Note: the PDK is modified. The flow below ran on ASAP7 with modified .lib files, in which the cells' delays, pin capacitances and power were randomly rescaled. The results are therefore not those of the original ASAP7. The other PDK files (.lef, .gds, wire RC) are unchanged.

`config.mk`:
```
export PLATFORM = asap7
export DESIGN_NAME = ifetch_queue
export DESIGN_NICKNAME = d
export VERILOG_FILES = /design/src/rtl/ifetch_queue.sv
export SDC_FILE = /design/constraint.sdc
export NUM_CORES = 1
export LEC_CHECK = 0
export BC_NLDM_LIB_FILES = /design/modified/asap7sc7p5t_AO_RVT_FF_nldm_211120.lib /design/modified/asap7sc7p5t_INVBUF_RVT_FF_nldm_220122.lib /design/modified/asap7sc7p5t_OA_RVT_FF_nldm_211120.lib /design/modified/asap7sc7p5t_SIMPLE_RVT_FF_nldm_211120.lib /design/modified/asap7sc7p5t_SEQ_RVT_FF_nldm_220123.lib
export BUFFER_PORTS_ARGS = -buffer_cell BUFx2_ASAP7_75t_R
export CAP_MARGIN = 0
export CORE_UTILIZATION = 35
export CORNER = BC
export DETAILED_ROUTE_END_ITERATION = 7
export GPL_TIMING_DRIVEN = 0
export PLACE_DENSITY = 0.51
export SETUP_SLACK_MARGIN = 10.0
export SYNTH_ARGS = -nofsm -noshare
export SYNTH_HDL_FRONTEND = slang
export SYNTH_SLANG_ARGS = --single-unit
```
`constraint.sdc`:
```
# times in ps, capacitances in fF
create_clock -name clk -period 490 [get_ports clk]
set_clock_uncertainty 10 [all_clocks]
set_input_delay 122.5 -clock clk [delete_from_list [all_inputs] [get_ports clk]]
set_output_delay 122.5 -clock clk [all_outputs]
set_load 3 [all_outputs]
```
`src/rtl/ifetch_queue.sv`:
```
`default_nettype none
// ============================================================================
//  Module   : ifetch_queue
//  Purpose  : Instruction prefetch queue. Issues sequential word fetches to a
//             shared RAM port, buffers returned words with their successor
//             PC, and presents the head entry to the fetch/decode register.
//             A redirect flushes the queue and restarts fetch at a new PC.
//  Revision : 1.0 - initial release
// ============================================================================
module ifetch_queue #(
  parameter int unsigned DEPTH    = 4,
  parameter logic [31:0] RESET_PC = 32'h0000_0000
) (
  input  logic        clk,
  input  logic        reset_n,
  input  logic        redirect,
  input  logic [31:0] redirect_pc,
  output logic        mem_req,
  output logic [31:0] mem_addr,
  input  logic        mem_gnt,
  input  logic        mem_rvalid,
  input  logic [31:0] mem_rdata,
  output logic        out_valid,
  input  logic        out_ready,
  output logic [31:0] out_ins,
  output logic [31:0] out_next_pc
);

  localparam int unsigned PW = (DEPTH > 1) ? $clog2(DEPTH) : 1;
  localparam int unsigned CW = $clog2(DEPTH + 1);
  localparam logic [CW:0] C_DEPTH     = (CW + 1)'(DEPTH);
  localparam logic [31:0] C_WORD_MASK = 32'hFFFF_FFFC;

  logic [31:0]   r_fetch_pc;
  logic          r_inflight;
  logic [31:0]   r_inflight_pc;
  logic [PW-1:0] r_wr_ptr;
  logic [PW-1:0] r_rd_ptr;
  logic [CW-1:0] r_count;
  logic [31:0]   r_ins_mem [DEPTH];
  logic [31:0]   r_npc_mem [DEPTH];

  logic [CW:0]   w_used;
  logic          w_issue;
  logic          w_push;
  logic          w_pop;
  logic [31:0]   w_redirect_pc;

  // Entries already held plus the one that may still land; a pop in the same
  // cycle deliberately earns no credit so the FIFO can never overflow.
  assign w_used        = {1'b0, r_count} + {{CW{1'b0}}, r_inflight};
  assign w_redirect_pc = redirect_pc & C_WORD_MASK;

  assign mem_req  = reset_n & ~redirect & (w_used < C_DEPTH);
  assign mem_addr = r_fetch_pc;

  assign w_issue  = mem_req & mem_gnt;
  assign w_push   = mem_rvalid & r_inflight & ~redirect;
  assign w_pop    = out_valid & out_ready & ~redirect;

  assign out_valid   = (r_count != '0);
  assign out_ins     = r_ins_mem[r_rd_ptr];
  assign out_next_pc = r_npc_mem[r_rd_ptr];

  // Fetch PC, outstanding-request tracking, pointers and occupancy.
  always_ff @(posedge clk or negedge reset_n) begin
    if (!reset_n) begin
      r_fetch_pc    <= RESET_PC & C_WORD_MASK;
      r_inflight    <= 1'b0;
      r_inflight_pc <= '0;
      r_wr_ptr      <= '0;
      r_rd_ptr      <= '0;
      r_count       <= '0;
    end else if (redirect) begin
      r_fetch_pc <= w_redirect_pc;
      r_inflight <= 1'b0;
      r_wr_ptr   <= '0;
      r_rd_ptr   <= '0;
      r_count    <= '0;
    end else begin
      r_inflight <= w_issue;
      if (w_issue) begin
        r_fetch_pc    <= r_fetch_pc + 32'd4;
        r_inflight_pc <= r_fetch_pc;
      end
      if (w_push) begin
        r_wr_ptr <= r_wr_ptr + PW'(1);
      end
      if (w_pop) begin
        r_rd_ptr <= r_rd_ptr + PW'(1);
      end
      if (w_push && !w_pop) begin
        r_count <= r_count + CW'(1);
      end else if (w_pop && !w_push) begin
        r_count <= r_count - CW'(1);
      end
    end
  end

  // Queue storage: the successor PC is stored directly so cleared entries
  // read back as zero on both output buses.
  always_ff @(posedge clk or negedge reset_n) begin
    if (!reset_n) begin
      for (int i = 0; i < int'(DEPTH); i++) begin
        r_ins_mem[i] <= '0;
        r_npc_mem[i] <= '0;
      end
    end else if (w_push) begin
      r_ins_mem[r_wr_ptr] <= mem_rdata;
      r_npc_mem[r_wr_ptr] <= r_inflight_pc + 32'd4;
    end
  end

endmodule
`default_nettype wire

```
`asap7_excerpts/config.mk`:
```
# From asap7/config.mk (excerpt)
# The design's config.mk overrides what is set with ?=.
export DONT_USE_CELLS          = *x1p*_ASAP7* *xp*_ASAP7*
export DONT_USE_CELLS          += SDF* ICG*
export PLACE_DENSITY ?= 0.60
export MIN_ROUTING_LAYER       ?= M2
export MIN_CLK_ROUTING_LAYER   ?= M4
export MAX_ROUTING_LAYER       ?= M7
```
`asap7_excerpts/tech.lef`:
```
# From asap7/lef/asap7_tech_1x_201209.lef (excerpt)
LAYER M2
  TYPE ROUTING ;
  DIRECTION HORIZONTAL ;
  WIDTH 0.018 ;
  PITCH 0.045 0.036 ;
END M2
LAYER M3
  TYPE ROUTING ;
  DIRECTION VERTICAL ;
  PITCH 0.036 ;
  WIDTH 0.018 ;
END M3
LAYER M4
  TYPE ROUTING ;
  DIRECTION HORIZONTAL ;
  PITCH 0.048 ;
  WIDTH 0.024 ;
END M4
LAYER M5
  TYPE ROUTING ;
  DIRECTION VERTICAL ;
  PITCH 0.048 ;
  WIDTH 0.024 ;
END M5
LAYER M6
  TYPE ROUTING ;
  DIRECTION HORIZONTAL ;
  PITCH 0.064 ;
  WIDTH 0.032 ;
END M6
LAYER M7
  TYPE ROUTING ;
  DIRECTION VERTICAL ;
  PITCH 0.064 ;
  WIDTH 0.032 ;
  TYPE ROUTING ;
  DIRECTION VERTICAL ;
END M7
# From asap7/lef/asap7sc7p5t_28_R_1x_220121a.lef (excerpt)
SITE asap7sc7p5t
  CLASS CORE ;
  SIZE 0.054 BY 0.270 ;
END asap7sc7p5t
```
`asap7_excerpts/setRC.tcl`:
```
# From asap7/setRC.tcl (excerpt)
# kohm/um and fF/um, for estimates until the routed wires are extracted.
set_layer_rc -layer M2 -resistance 4.62311E-02 -capacitance 1.84542E-01
set_layer_rc -layer M3 -resistance 3.63251E-02 -capacitance 1.53955E-01
set_layer_rc -layer M4 -resistance 2.03083E-02 -capacitance 1.89434E-01
set_layer_rc -layer M5 -resistance 1.93005E-02 -capacitance 1.71593E-01
set_layer_rc -layer M6 -resistance 1.18619E-02 -capacitance 1.76146E-01
set_layer_rc -layer M7 -resistance 1.25311E-02 -capacitance 1.47030E-01
set_wire_rc -signal -resistance 3.23151E-02 -capacitance 1.73323E-01
set_wire_rc -clock -resistance 5.13971E-02 -capacitance 1.44549E-01
```
`asap7_excerpts/modified/cells.lib`:
```
/* Modified .lib (not the original ASAP7 values) */
/* An excerpt, not the whole library; the values are the modified ones that the flow read. It holds,
   for a selection of cell families, the type with the most total area after synthesis of run 1. It
   also covers part of the worst setup path after layout of run 1. Some of that path's arcs have
   their delay table, with only the index points near the path's slews and loads. Of an arc's
   conditions, only those that set its delay on the path are kept. Further tables are examples, with
   their first few index points only. Units and nominal conditions, the same in each file, are given
   once. Other cells, attributes and tables are omitted. */
/* /design/modified/asap7sc7p5t_AO_RVT_FF_nldm_211120.lib (modified) */
library (asap7sc7p5t_AO_RVT_FF_nldm_211120) {
  delay_model : table_lookup;
  capacitive_load_unit (1,ff);
  leakage_power_unit : "1pW";
  time_unit : "1ps";
  voltage_unit : "1V";
  nom_voltage : 0.77;
  lu_table_template (delay_template_7x7_x1) {
    variable_1 : input_net_transition;
    variable_2 : total_output_net_capacitance;
  }
  power_lut_template (power_template_7x7_x1) {
    variable_1 : input_transition_time;
    variable_2 : total_output_net_capacitance;
  }
  cell (AO21x1_ASAP7_75t_R) {
    area : 0.08748;
    leakage_power () {
      value : 41.8277;
    }
    pin (Y) {
      direction : output;
      function : "(A1 * A2) + (B)";
      timing () {
        related_pin : "B";
        timing_sense : positive_unate;
        timing_type : combinational;
        when : "(!A1 * A2)";
        cell_fall (delay_template_7x7_x1) {
          index_1 ("5, 10, 20, 40");
          index_2 ("1.44, 2.88, 5.76");
          values ( \
            "17.1689, 20.9613, 27.8794", \
            "18.2854, 22.0666, 28.9953", \
            "20.3957, 24.1997, 31.1317", \
            "23.7052, 27.5874, 34.5734" \
          );
        }
      }
      internal_power () {
        related_pin : "B";
        when : "(!A1 * !A2)";
        rise_power (power_template_7x7_x1) {
          index_1 ("5, 10, 20");
          index_2 ("0.72, 1.44, 2.88");
          values ( \
            "0.206775, 0.216502, 0.224938", \
            "0.196846, 0.204851, 0.213582", \
            "0.191033, 0.198289, 0.20751" \
          );
        }
      }
    }
    pin (A1) {
      direction : input;
      capacitance : 0.663409;
    }
    pin (A2) {
      direction : input;
      capacitance : 0.678565;
    }
    pin (B) {
      direction : input;
      capacitance : 0.678875;
    }
  }
}
/* /design/modified/asap7sc7p5t_INVBUF_RVT_FF_nldm_220122.lib (modified) */
library (asap7sc7p5t_INVBUF_RVT_FF_nldm_211120) {
  lu_table_template (delay_template_7x7_x1) {
    variable_1 : input_net_transition;
    variable_2 : total_output_net_capacitance;
  }
  cell (BUFx2_ASAP7_75t_R) {
    area : 0.0729;
    leakage_power () {
      value : 66.1037;
    }
    pin (Y) {
      direction : output;
      function : "A";
      timing () {
        related_pin : "A";
        timing_sense : positive_unate;
        timing_type : combinational;
        cell_rise (delay_template_7x7_x1) {
          index_1 ("10, 20, 40");
          index_2 ("5.76, 11.52");
          values ( \
            "26.6054, 36.5364", \
            "30.0716, 40.0012", \
            "34.9321, 44.9564" \
          );
        }
        cell_fall (delay_template_7x7_x1) {
          index_1 ("10, 20, 40");
          index_2 ("2.88, 5.76, 11.52");
          values ( \
            "22.0737, 26.9201, 35.8031", \
            "26.0856, 30.9354, 39.7645", \
            "32.337, 37.3522, 46.2972" \
          );
        }
      }
    }
    pin (A) {
      direction : input;
      capacitance : 0.484715;
    }
  }
  cell (INVx1_ASAP7_75t_R) {
    area : 0.04374;
    leakage_power () {
      value : 30.0069;
    }
    pin (Y) {
      direction : output;
      function : "!A";
    }
    pin (A) {
      direction : input;
      capacitance : 0.533298;
    }
  }
  cell (INVx2_ASAP7_75t_R) {
    area : 0.05832;
    pin (Y) {
      direction : output;
      function : "!A";
      timing () {
        related_pin : "A";
        timing_sense : negative_unate;
        timing_type : combinational;
        cell_fall (delay_template_7x7_x1) {
          index_1 ("40, 80, 160");
          index_2 ("2.88, 5.76, 11.52");
          values ( \
            "16.2899, 23.7056, 34.81", \
            "20.5745, 30.4305, 45.6094", \
            "25.5193, 38.7101, 58.7266" \
          );
        }
      }
    }
    pin (A) {
      direction : input;
      capacitance : 1.02995;
    }
  }
}
/* /design/modified/asap7sc7p5t_OA_RVT_FF_nldm_211120.lib (modified) */
library (asap7sc7p5t_OA_RVT_FF_nldm_211120) {
  lu_table_template (delay_template_7x7_x1) {
    variable_1 : input_net_transition;
    variable_2 : total_output_net_capacitance;
  }
  cell (OA211x2_ASAP7_75t_R) {
    area : 0.11664;
    leakage_power () {
      value : 61.5272;
    }
    pin (Y) {
      direction : output;
      function : "(A1 * B * C) + (A2 * B * C)";
      timing () {
        related_pin : "C";
        timing_sense : positive_unate;
        timing_type : combinational;
        when : "(A1 * A2 * B)";
        cell_fall (delay_template_7x7_x1) {
          index_1 ("20, 40, 80, 160");
          index_2 ("1.44, 2.88");
          values ( \
            "40.5782, 44.2899", \
            "49.5884, 53.3027", \
            "64.9034, 68.8552", \
            "87.1362, 91.4838" \
          );
        }
      }
    }
    pin (A1) {
      direction : input;
      capacitance : 0.443756;
    }
    pin (A2) {
      direction : input;
      capacitance : 0.467744;
    }
    pin (B) {
      direction : input;
      capacitance : 0.358354;
    }
    pin (C) {
      direction : input;
      capacitance : 0.366754;
    }
  }
}
/* /design/modified/asap7sc7p5t_SIMPLE_RVT_FF_nldm_211120.lib (modified) */
library (asap7sc7p5t_SIMPLE_RVT_FF_nldm_250407) {
  lu_table_template (delay_template_7x7) {
    variable_1 : input_net_transition;
    variable_2 : total_output_net_capacitance;
  }
  power_lut_template (power_template_7x7) {
    variable_1 : input_transition_time;
    variable_2 : total_output_net_capacitance;
  }
  cell (AND2x2_ASAP7_75t_R) {
    area : 0.08748;
    cell_leakage_power : 52.092;
    leakage_power () {
      value : 52.092;
    }
    pin (Y) {
      direction : output;
      function : "(A * B)";
      timing () {
        related_pin : "A";
        timing_sense : positive_unate;
        timing_type : combinational;
        cell_rise (delay_template_7x7) {
          index_1 ("5, 10, 20");
          index_2 ("1.44, 2.88, 5.76");
          values ( \
            "15.5394, 18.2002, 22.7901", \
            "16.5766, 19.2349, 23.8187", \
            "18.4277, 21.1, 25.6975" \
          );
        }
      }
    }
    pin (A) {
      direction : input;
      capacitance : 0.458077;
    }
    pin (B) {
      direction : input;
      capacitance : 0.467379;
    }
  }
  cell (FAx1_ASAP7_75t_R) {
    area : 0.20412;
    cell_leakage_power : 125.07;
    leakage_power () {
      value : 125.07;
    }
    pin (CON) {
      direction : output;
      function : "(!A * !B) + (!A * !CI) + (!B * !CI)";
      timing () {
        related_pin : "A";
        timing_sense : negative_unate;
        timing_type : combinational;
        cell_rise (delay_template_7x7) {
          index_1 ("5, 10, 20");
          index_2 ("0.72, 1.44, 2.88");
          values ( \
            "13.7652, 17.4695, 24.7966", \
            "15.0924, 18.8091, 26.1581", \
            "17.5202, 21.2368, 28.6042" \
          );
        }
      }
    }
    pin (SN) {
      direction : output;
      function : "(A * B * !CI) + (A * !B * CI) + (!A * B * CI) + (!A * !B * !CI)";
    }
    pin (A) {
      direction : input;
      capacitance : 2.00241;
    }
    pin (B) {
      direction : input;
      capacitance : 2.19714;
    }
    pin (CI) {
      direction : input;
      capacitance : 1.61826;
    }
  }
  cell (NAND2x1_ASAP7_75t_R) {
    area : 0.08748;
    cell_leakage_power : 58.4182;
    leakage_power () {
      value : 58.4182;
    }
    pin (Y) {
      direction : output;
      function : "(!A) + (!B)";
      timing () {
        related_pin : "A";
        timing_sense : negative_unate;
        timing_type : combinational;
        cell_rise (delay_template_7x7) {
          index_1 ("5, 10, 20");
          index_2 ("0.72, 1.44, 2.88");
          values ( \
            "9.15083, 11.5135, 16.1062", \
            "11.0849, 13.4617, 18.0856", \
            "14.5073, 17.3353, 22.1415" \
          );
        }
      }
    }
    pin (A) {
      direction : input;
      capacitance : 1.17609;
    }
    pin (B) {
      direction : input;
      capacitance : 1.1778;
    }
  }
  cell (NOR2x1_ASAP7_75t_R) {
    area : 0.08748;
    cell_leakage_power : 28.8999;
    leakage_power () {
      value : 28.8999;
    }
    pin (Y) {
      direction : output;
      function : "(!A * !B)";
      timing () {
        related_pin : "A";
        timing_sense : negative_unate;
        timing_type : combinational;
        cell_rise (delay_template_7x7) {
          index_1 ("5, 10");
          index_2 ("0.72, 1.44, 2.88");
          values ( \
            "5.35426, 6.84497, 9.76061", \
            "6.316, 7.85429, 10.7845" \
          );
        }
      }
      internal_power () {
        related_pin : "B";
        rise_power (power_template_7x7) {
          index_1 ("5, 10, 20");
          index_2 ("0.72, 1.44");
          values ( \
            "1.1131, 1.13883", \
            "1.0845, 1.10584", \
            "1.07945, 1.09027" \
          );
        }
      }
    }
    pin (A) {
      direction : input;
      capacitance : 1.14391;
    }
    pin (B) {
      direction : input;
      capacitance : 1.1594;
    }
  }
  cell (OR4x1_ASAP7_75t_R) {
    area : 0.10206;
    cell_leakage_power : 62.8269;
    leakage_power () {
      value : 62.8269;
    }
    pin (Y) {
      direction : output;
      function : "(A) + (B) + (C) + (D)";
      timing () {
        related_pin : "A";
        timing_sense : positive_unate;
        timing_type : combinational;
        cell_rise (delay_template_7x7) {
          index_1 ("5, 10, 20");
          index_2 ("0.72, 1.44, 2.88");
          values ( \
            "7.45113, 8.98959, 11.8749", \
            "8.51577, 10.0561, 12.9498", \
            "9.98334, 11.5544, 14.4727" \
          );
        }
      }
    }
    pin (A) {
      direction : input;
      capacitance : 0.538683;
    }
    pin (B) {
      direction : input;
      capacitance : 0.503189;
    }
    pin (C) {
      direction : input;
      capacitance : 0.502114;
    }
    pin (D) {
      direction : input;
      capacitance : 0.516963;
    }
  }
  cell (TIEHIx1_ASAP7_75t_R) {
    area : 0.04374;
    cell_leakage_power : 0.570798;
    leakage_power () {
      value : 0.570798;
    }
    pin (H) {
      direction : output;
      function : "1";
    }
  }
  cell (XOR2x2_ASAP7_75t_R) {
    area : 0.16038;
    cell_leakage_power : 86.746;
    leakage_power () {
      value : 86.746;
    }
    pin (Y) {
      direction : output;
      function : "(A * !B) + (!A * B)";
      timing () {
        related_pin : "A";
        timing_sense : non_unate;
        timing_type : combinational;
        cell_rise (delay_template_7x7) {
          index_1 ("5, 10");
          index_2 ("1.44, 2.88");
          values ( \
            "19.4808, 21.6611", \
            "20.7183, 22.902" \
          );
        }
      }
    }
    pin (A) {
      direction : input;
      capacitance : 1.07549;
    }
    pin (B) {
      direction : input;
      capacitance : 1.16828;
    }
  }
}
/* /design/modified/asap7sc7p5t_SEQ_RVT_FF_nldm_220123.lib (modified) */
library (asap7sc7p5t_SEQ_RVT_FF_nldm_220123) {
  lu_table_template (delay_template_7x7) {
    variable_1 : input_net_transition;
    variable_2 : total_output_net_capacitance;
  }
  power_lut_template (passive_power_template_7x1) {
    variable_1 : input_transition_time;
  }
  cell (DFFASRHQNx1_ASAP7_75t_R) {
    area : 0.37908;
    leakage_power () {
      value : 184.951;
    }
    pin (QN) {
      direction : output;
      function : "IQN";
      timing () {
        related_pin : "CLK";
        timing_sense : non_unate;
        timing_type : rising_edge;
        cell_rise (delay_template_7x7) {
          index_1 ("10, 20, 40");
          index_2 ("0.72, 1.44, 2.88");
          values ( \
            "50.7659, 55.4413, 63.1401", \
            "54.3402, 59.0161, 66.7143", \
            "59.5416, 64.1994, 71.8996" \
          );
        }
      }
    }
    pin (CLK) {
      direction : input;
      capacitance : 0.472963;
      internal_power () {
        when : "(!D * !RESETN * !SETN * !QN)";
        rise_power (passive_power_template_7x1) {
          index_1 ("5, 10, 20");
          values ( \
            "0.672345, 0.662617, 0.653194" \
          );
        }
      }
    }
    pin (D) {
      direction : input;
      capacitance : 0.586023;
    }
    pin (RESETN) {
      direction : input;
      capacitance : 0.754734;
    }
    pin (SETN) {
      direction : input;
      capacitance : 1.09459;
    }
    ff (IQN,IQNN) {
      clear : "!SETN";
      clocked_on : "CLK";
      next_state : "!D";
      preset : "!RESETN";
    }
  }
}
```
(results with the modified .lib)
# == Word level (Yosys, flattened, before mapping) ==
# Cells that the tools add are included.
# op_classes
eq_ne,0
add_sub_neg,7
magnitude_cmp,4
n_mux,20
n_reduce_logical,11
bitwise_logic,10
shifts,0
mul,0
div_mod_pow,0
# op_table
operator,count
bitwise mux 128 bit,2
two-way mux 32 bit,7
binary-select mux 32 bit (select 2 bit),2
"adder 32 x 3 -> 32 bit, second input constant",2
demux 32 bit (select 2 bit),1
two-way mux 3 bit,3
two-way mux 2 bit,4
AND 1 bit,7
"greater-or-equal comparator 3 bit, second input constant",2
NOT 2 -> 3 bit,2
nonzero test 2 bit,3
nonzero test 3 bit,2
"adder 2 x 1 -> 2 bit, second input constant",2
adder 3 x 1 -> 4 bit,1
"less-than comparator 4 x 3 -> 1 bit, second input constant",1
"adder 3 x 1 -> 3 bit, second input constant",1
logical AND 1 bit,3
"less-than comparator 3 x 1 -> 1 bit, second input constant",1
"subtractor 3 x 1 -> 3 bit, second input constant",1
logical NOT 1 bit,2
AND reduction 2 bit,1
two-way mux 1 bit,1
NOT 1 bit,1
# word_totals
regBits,328
latchBits,0
in_bits,70
n_memories,0
romBits,0
ram_bits,0
out_inout_bits,98

# == Logic depth before layout (Yosys ltp) ==
# Gate-level depths: netlist of run 1.
# depth
depth_word,7
mapped_depth,8
ltp_nobuf,8

# == Least setup slack after synthesis of run 1 ==
# No wires, ideal clock.
# synth_path
path_type,input-to-output
startpoint,in redirect
endpoint,out mem_req
t_arrival_ps,203.8
required_ps,357.5
slack_ps,153.7
path_stages,3
n_path_buf,1
path_cell_list,INVx1 > BUFx2 > AND4x1
# synth_via
elab_chain_len,3
# synth_lines
item,line,source
from (decl),16,"input logic redirect,"
NOT 1 bit (no line),-,
AND 1 bit (2 in series),54,assign mem_req = reset_n & ~redirect & (w_used < C_DEPTH);
to (decl),18,"output logic mem_req,"
# Every way passes these cells.

# == Final worst setup path of run 1 ==
# layout_path
startpoint,reg r_rd_ptr[1]
endpoint,out out_next_pc[30]
# layout_via
elab_chain_len,4
# layout_lines
item,line,source
from (decl),38,logic [PW-1:0] r_rd_ptr;
from (signal assigned),90,r_rd_ptr <= r_rd_ptr + PW'(1);
NOT 2 -> 3 bit (not written as such),63,assign out_next_pc = r_npc_mem[r_rd_ptr];
binary-select mux 32 bit (select 2 bit),63,
two-way mux 32 bit (not written as such) (2 in series),63,
to (decl),26,output logic [31:0] out_next_pc
# Every way passes these cells. The select of a mux whose other input is x is not followed.

# == The excerpt's cells in the synthesized netlist of run 1 ==
# synth_cell_usage
cell,count,area_um2
DFFASRHQNx1,316,119.789
AO21x1,323,28.256
NOR2x1,189,16.534
AND2x2,125,10.935
NAND2x1,99,8.661
OA211x2,72,8.398
INVx1,187,8.179
BUFx2,98,7.144
OR4x1,36,3.674
XOR2x2,10,1.604
FAx1,1,0.204
INVx2,2,0.117
TIEHIx1,1,0.044
other types (28),355,46.262
all cells,1814,259.801

# == Worst setup path after layout of run 1, arc by arc ==
# Loads are pin plus wire capacitance. Wire resistance can move a delay away from a plain table lookup.
# layout_path_start
path_type,reg-to-output
launch_clock_arrival_ps,88.8
# layout_arcs
cell,pins,edge_in_out,input_wire_delay_ps,input_slew_ps,fanout,load_cap_fF,cell_delay_ps,out_arrival_ps
DFFASRHQNx1,CLK to QN,rise to rise,0.0,15.8,1,0.52,51.5,140.3
BUFx2,A to Y,rise to rise,0.0,15.4,9,9.86,34.2,174.5
INVx2,A to Y,rise to fall,2.6,44.6,9,7.39,27.4,204.5
BUFx2,A to Y,fall to fall,0.6,37.3,10,9.88,41.3,246.5
OA211x2,C to Y,fall to fall,3.4,40.2,1,0.89,48.2,298.1
AO21x1,B to Y,fall to fall,0.1,12.6,1,1.92,19.9,318.1
BUFx2,A to Y,fall to fall,0.6,14.2,1,3.16,24.1,342.8
# layout_path_end
t_arrival_ps,343.1
required_ps,357.5
slack_ps,14.4

(results with the modified .lib)
==> results.txt, run 1 <==
The count of cells in the finished layout, fillers not included, comes to between 2000 and 3000. The number of hold-slack violations in the final timing report came out at 0. For this run, the leading register cell type out of synthesis is DFFASRHQNx1_ASAP7_75t_R. The effective utilization at floorplan came out at about 35%. The wire length on M2 came out at 2810 um. The clock-pin slew on the worst setup and hold paths is 20 ps.

The detailed router used layers up to and including M5. In this run the vertical extent of the chip is between 20 and 30 um. The leakage dissipation came out at 117 nW. The depth of the CTS H-tree is 1. The clock buffer count from CTS came out at 22.

In this design, the largest share of critical-path delay is due to buffers and inverters. The post-route clock period utilization came out at 97.1%. The post-layout minimum cycle time came out at between 400 and 500 ps. At the later pin of the worst-skew pair, clock insertion delay measures about 90 ps. The wire length on M4 is 588 um. In the layout the commonest cells are 323 x AO21x1_ASAP7_75t_R, 316 x DFFASRHQNx1_ASAP7_75t_R, 316 x TIEHIx1_ASAP7_75t_R. The routability-driven placement congestion ratio came out at 0.579.

The first-pass iteration count of the detailed router is 4. By area the synthesized netlist is led by DFFASRHQNx1_ASAP7_75t_R 46%, AO21x1_ASAP7_75t_R 11%, NOR2x1_ASAP7_75t_R 6.4%. In this run the worst path has a maximum fanout of 10. The worst stage delay on the critical path is around 52 ps.

Global routing finished with a remaining overflow of 0. The sum of buffers and inverters on the critical path is 4. The critical path class is flip-flop to output pin.

The number of DRC markers in iteration 0 is 358. The diode insertion count for antenna repair is 0. The synthesized design contains 316 register bits. The net count of the finished layout is ~2400. The die area came out at 855 um^2. The number of pins exceeding their max-slew limit in the final report came to 0.

The unique cell type count in the Yosys netlist came out at 41. The peak supply drop came out at around 11000 uV. The maximum clock frequency came out at between 2000 and 2500 MHz. The transition at the pin with the smallest max-transition slack came out at 200 ps. The placed cell count came out at 2548. The utilization of the core after routing came out at about 40%. The deepest clock path buffer count is 3.

The fraction of synthesized cell area taken by the top area cell type is 46.1%. The number of buffers inserted to repair setup after CTS came out at 0. For this design the ratio of total power to cell area is 18700 nW/um^2. The synthesized instance count came out at 1814. By instance count, the cell type seen most on the critical path is BUFx2_ASAP7_75t_R. Leaving out fill and tap cells, the most frequent cell in the layout is AO21x1_ASAP7_75t_R. The first global-routing pass estimated between 10000 and 15000 um of wire. Pin placement for this block handled 168 I/O pins. The power consumption came out at approximately 5.7 mW. The routed via count divided by cell count is roughly 7.3. In this run the horizontal extent of the chip is 29.2 um. The worst hold path belongs to the class primary input to flip-flop. Setup violations remaining at the end of the flow were counted as 0.

The cell sitting at the root of the clock tree is a BUFx8_ASAP7_75t_R. Setup repair after global routing could not meet its margin everywhere. TritonCTS built the clock tree. The async set-or-reset flop fraction in the synthesized netlist came out at 100%. The total of max-cap violations came out at 0.

The run finished with clean final reports. Once detail routing completed, the nets flagged for antenna violations numbered 0. The post-placement worst setup slack is 12.4 ps.

Dividing the detail-routed wire length by the instance count gives between 2 and 3 um. The number of rows in the core area is 100. The fraction of final layout cells sized beyond drive strength 1 came out at 30.5%.

The half-perimeter wire length after detailed placement came out at 4890 um. Across every metal layer, demand over resource in global routing totals 9.45%. The total of cells resized after clock tree synthesis is 0. In this run the cell area of the synthesized design comes to ~260 um^2. The average instance area after synthesis came out at 0.143 um^2.

The number of warnings issued by yosys came out at 1. The worst pin sits at a relative slew slack of 37.6%. The via count of the first global-routing pass is 17000. The minimum setup slack in the final design came out at ~14 ps. The share of the Yosys chip area taken by registers is 46.1%.

The post-synthesis cell type with the largest combined area is DFFASRHQNx1_ASAP7_75t_R. Data on the critical path is required at its endpoint by approximately 360 ps. The number of hold buffers added after CTS is 0.

The M3 wire length came out at between 3000 and 4000 um. From synthesis to final layout, the design area changed by 16.6%. The worst path arrival time is 343 ps. The count of fill cells added during filler insertion is 3735. After detailed routing, the total wire length is about 7000 um.

The signal on the critical path passes through BUFx2 > INVx2 > BUFx2 > OA211x2 > AO21x1 > BUFx2. The startpoint class of the critical path is a flip-flop. CTS saw 316 sinks. The total via count after detailed routing is 18800.

STA classifies the critical path endpoint as an output pin. Buffers placed on the I/O ports in this run total 161. The DRC violation count after routing came out at 0. The slowest library cell on the worst path is DFFASRHQNx1_ASAP7_75t_R.

After floorplanning, the core was sized to cover 735 um^2. Entering global routing, the biggest net connects 96 pins.
power by group:
group,internal (mW),switching (mW),leakage [nW]
Clock,0.890,0.358,6.21
Sequential,2.07,0.116,35.7
Combinational,1.30,0.923,74.8
Total,4.27,1.40,117
layout make-up:
type | instances | area [um^2] | area share [%]
inverter | 191 | 8.47 | 2.80
tap | 251 | 7.32 | 2.42
tie | 320 | 14.0 | 4.62
timing repair buffer | 166 | 13.3 | 4.39
clock buffer | 28 | 7.39 | 2.44
buffer | 152 | 12.8 | 4.22
clock inverter | 9 | 1.30 | 0.428
sequential | 316 | 120 | 39.5
multi-input combinational | 1153 | 119 | 39.2
cells in the mapped netlist (21+ instances only):
master                     n
AND2x2_ASAP7_75t_R       125
AO21x1_ASAP7_75t_R       323
AO22x1_ASAP7_75t_R        30
AO31x2_ASAP7_75t_R        52
BUFx2_ASAP7_75t_R         98
BUFx3_ASAP7_75t_R         36
DFFASRHQNx1_ASAP7_75t_R  316
INVx1_ASAP7_75t_R        187
NAND2x1_ASAP7_75t_R       99
NOR2x1_ASAP7_75t_R       189
OA211x2_ASAP7_75t_R       72
OA21x2_ASAP7_75t_R        61
OR2x2_ASAP7_75t_R         21
OR3x1_ASAP7_75t_R         37
OR4x1_ASAP7_75t_R         36
registers in the layout (all words and copies together) (netlist names):
signal and count:
r_inflight 1, r_count 3, r_ins_mem 128, r_wr_ptr 2, mem_addr 30, r_npc_mem 120, r_rd_ptr 2, r_inflight_pc 30
metrics by stage:
step	cell area (um^2)	setup TNS (ps)	hold WS [ps]
2_1_floorplan	274	0	46.4
3_3_place_gp	293	-72500	47.8
3_5_place_dp	294	0	48.0
4_1_cts	303	0	32.1
5_1_grt	303	0	32.2
6_report	303	0	35.5
cell families (layout without fill, tap and decap cells):
logic type	after synthesis	after routing	share of synthesized area [%]
xor+xnor	15	15	0.926
fa+ha+maj	1	1	0.0786
compound gates	580	580	24.8
other cells	2	320	0.0337
simple gates	557	557	19.8
buf+inv	343	546	8.19
flops	316	316	46.1
layer usage:
layer | track usage (%) | up-vias
M7 | 0 | -
M6 | 0 | 0
M5 | 1.11 | 0
M4 | 2.33 | 107
M3 | 19.4 | 1002
M2 | 23.2 | 10900
M1 | - | 6791
path summary, 6_finish.rpt:
check,from,end,slack [ps],cells past startpoint
hold reg to reg,r_ins_mem[16],r_ins_mem[16],48,2
setup reg to reg,r_wr_ptr[0],r_npc_mem[16],200,5
max in group asynchronous,reset_n,r_inflight_pc[11],244,4
min in group asynchronous,reset_n,r_ins_mem[71],37,2
hold / removal,mem_rdata[8],r_ins_mem[72],35,2
setup / recovery,r_rd_ptr[1],out_next_pc[30],14,6
Power figures use the tool's default switching activity.
==> inputs of run 2 (changes only) <==
Settings changed: MAX_ROUTING_LAYER from default to M5.
(results with the modified .lib)
==> results.txt, run 2 (synthesized netlist as in run 1, its figures left out) <==
The total power density per cell area came out at 18700 nW/um^2 (about the same). Top Registers: r_ins_mem: 128 flops, r_npc_mem: 120 flops (unchanged). The pin count of the biggest net entering global routing is 96 (unchanged). The most frequent standard cell in the layout excluding fill and tap cells is AO21x1_ASAP7_75t_R (unchanged). The clock-pin slew on the worst setup and hold paths is 21 ps (was 20 ps). The net count reported at finish is 2393 (unchanged). The number of buffers inserted to repair setup after CTS is 0 (unchanged). The wire length on M4 came out at 535 um (was 588 um).

The clock buffer count from CTS came out at 22 (unchanged). The transition at the pin with the smallest max-transition slack came out at 217 ps (was 200 ps). The remaining global-route overflow came out at 0 (unchanged). The deepest clock path buffer count came to 3 (unchanged). The final standard cell area without fillers is 303 um^2 (unchanged). The wire length of the first global-routing pass came to 10200 um (about the same). The CTS root buffer is BUFx8_ASAP7_75t_R (unchanged). The count of port buffers added during placement is 161 (unchanged).

The routed via count divided by cell count is 7.23 (was 7.28). The worst hold path class is primary input to flip-flop (unchanged). The total of cells resized after clock tree synthesis is 0 (unchanged). The utilization of the core after routing is 41.2% (unchanged). The headroom to the max-slew limit is 32.1% (was 37.6%). The combinational cell fraction of total power is 39.3% (about the same). The first-pass iteration count of the detailed router is 4 (unchanged).

The diode insertion count for antenna repair came out at 0 (unchanged). The maximum fanout along the worst path is 10 (unchanged). The number of setup violations in the final report came out at 0 (unchanged). The routability-driven placement congestion ratio is 0.644 (was 0.579). The depth of the CTS H-tree came out at 1 (unchanged). Result of the run: finished, final reports clean (unchanged). The uppermost layer routed is M5 (unchanged).

The worst path arrival time is 342 ps (was 343 ps). The core area is 735 um^2 (unchanged). The clock latency reported for the late side of the worst-skew pair is 90 ps (about the same). The total via count after detailed routing is 18700 (was 18800). The wire length on M2 is 2860 um (was 2810 um). The layout overhead on the synthesized area was 16.6% (unchanged).

The register with the most flip-flops was r_ins_mem (unchanged). The critical path class is flip-flop to output pin (unchanged). The maximum clock frequency came out at 2110 MHz (was 2100 MHz). The post-placement worst setup slack came out at 12.0 ps (was 12.4 ps).

The net switching power is 1.40 mW (about the same). The peak supply drop came out at 10800 uV (about the same). The DRC violation count after routing is 0 (unchanged). The final wirelength is 6900 um (was 6910 um). The number of hold-slack violations in the final timing report came out at 0 (unchanged). The CTS tree was built (unchanged). The overall track demand over capacity in global routing came out at 12.3% (was 9.45%). The number of pins exceeding their max-slew limit in the final report came out at 0 (unchanged).

The startpoint class of the critical path is a flip-flop (unchanged). The fraction of final layout cells sized beyond drive strength 1 came out at 30.5% (unchanged). The sequential fraction of design power is 38.7% (about the same).

The half-perimeter wire length after detailed placement is 4890 um (unchanged). The count of fill cells added during filler insertion came out at 3735 (unchanged). The detailed-route wire length per cell came to 2.67 um (about the same).

Commonest cells after routing, fill and taps aside: 323 x AO21x1_ASAP7_75t_R, 316 x DFFASRHQNx1_ASAP7_75t_R, 316 x TIEHIx1_ASAP7_75t_R (unchanged). The post-layout minimum cycle time came out at 475 ps (was 476 ps). The cell area reported after detailed placement is 294 um^2 (unchanged). The required time of the critical path came out at 358 ps (about the same). The die height came out at 29.2 um (unchanged).

The number of sinks handled by clock tree synthesis is 316 (unchanged). RSZ-0062 raised after global routing: yes (unchanged). The final antenna-violating net count came to 0 (unchanged). The flip-flop count of the largest register, all copies and words added came out at 128 (unchanged). The number of top-level pins is 168 (unchanged).

The via count of the first global-routing pass is 17000 (about the same). The clock network fraction of total power is 22.0% (about the same). The post-route clock period utilization came out at 96.9% (was 97.1%). The fraction of power spent switching nets came out at 24.7% (about the same). The number of hold buffers added after CTS is 0 (unchanged). The M3 wire length is 3380 um (was 3400 um). The effective utilization at floorplan came to 35.4% (unchanged). The die span in x is 29.2 um (unchanged).

The leakage dissipation came out at 117 nW (unchanged). The die area was 855 um^2 (unchanged). The minimum setup slack in the final design came out at 15.3 ps (was 14.4 ps). The number of DRC markers in iteration 0 came out at 409 (was 358).

The endpoint type of the worst setup path is an output pin (unchanged). The number of rows in the core area came out at 100 (unchanged). The total of max-cap violations came out at 0 (unchanged). The internal power contribution came to 4.27 mW (about the same).
## run 2: cell counts in the layout (fill, tap and decap cells not counted)
No cell type changed its count.
## run 2: worst paths after layout
kind                               startpoint                 to  slack (ps)  cells past startpoint
worst max-delay path              r_rd_ptr[1]    out_next_pc[30]          15                      6
worst min-delay path            mem_rdata[14]      r_ins_mem[46]          36                      2
worst max register to register    r_wr_ptr[0]      r_npc_mem[16]         202                      5
worst min register to register  r_ins_mem[16]      r_ins_mem[16]          48                      2
max in group asynchronous             reset_n  r_inflight_pc[12]         233                      4
min in group asynchronous             reset_n      r_ins_mem[71]          37                      2
## run 2: stage by stage
stage	setup TNS, ps	power, mW	cells	hold WS (ps)
after floorplan	0	3.86	2132	46.4
after global placement	-72581	4.50	2544	47.8
after detailed placement	0	4.47	2548	48.0
after CTS	0	5.69	2585	32.0
after global routing	0	5.80	2586	32.3
final	0	5.66	2586	35.8
## run 2: per-layer routing
metal | track usage, % | up-vias
M4 | 1.94 | 107
M7 | - | -
M6 | - | 0
M3 | 19.3 | 1001
M1 | - | 6791
M5 | 1.22 | 0
M2 | 23.6 | 10800
## run 2: layout make-up
cell class	instances	area, um^2	share of cell area, %
Tie cell	320	14.0	4.62
Sequential cell	316	120	39.5
Tap cell	251	7.32	2.42
Timing Repair Buffer	166	13.3	4.39
Buffer	152	12.8	4.22
Clock inverter	9	1.30	0.428
Clock buffer	28	7.39	2.44
Inverter	191	8.47	2.80
Multi-Input combinational cell	1153	119	39.2
## run 2: power by group through the flow
stage / logic, mW / clock network [mW] / registers [mW]
finish: 2.22 / 1.25 / 2.19
global route: 2.31 / 1.29 / 2.20
CTS: 2.24 / 1.26 / 2.19
detailed placement: 2.23 / 0 / 2.23
global placement: 2.22 / 0 / 2.28
floorplan: 1.64 / 0 / 2.22
## run 2: worst max-delay path, stage by stage, from the launching register on
cell and delay (ps):
DFFASRHQNx1_ASAP7_75t_R 51, BUFx2_ASAP7_75t_R 34, INVx2_ASAP7_75t_R 27, BUFx2_ASAP7_75t_R 41
OA211x2_ASAP7_75t_R 48, AO21x1_ASAP7_75t_R 20, BUFx2_ASAP7_75t_R 24
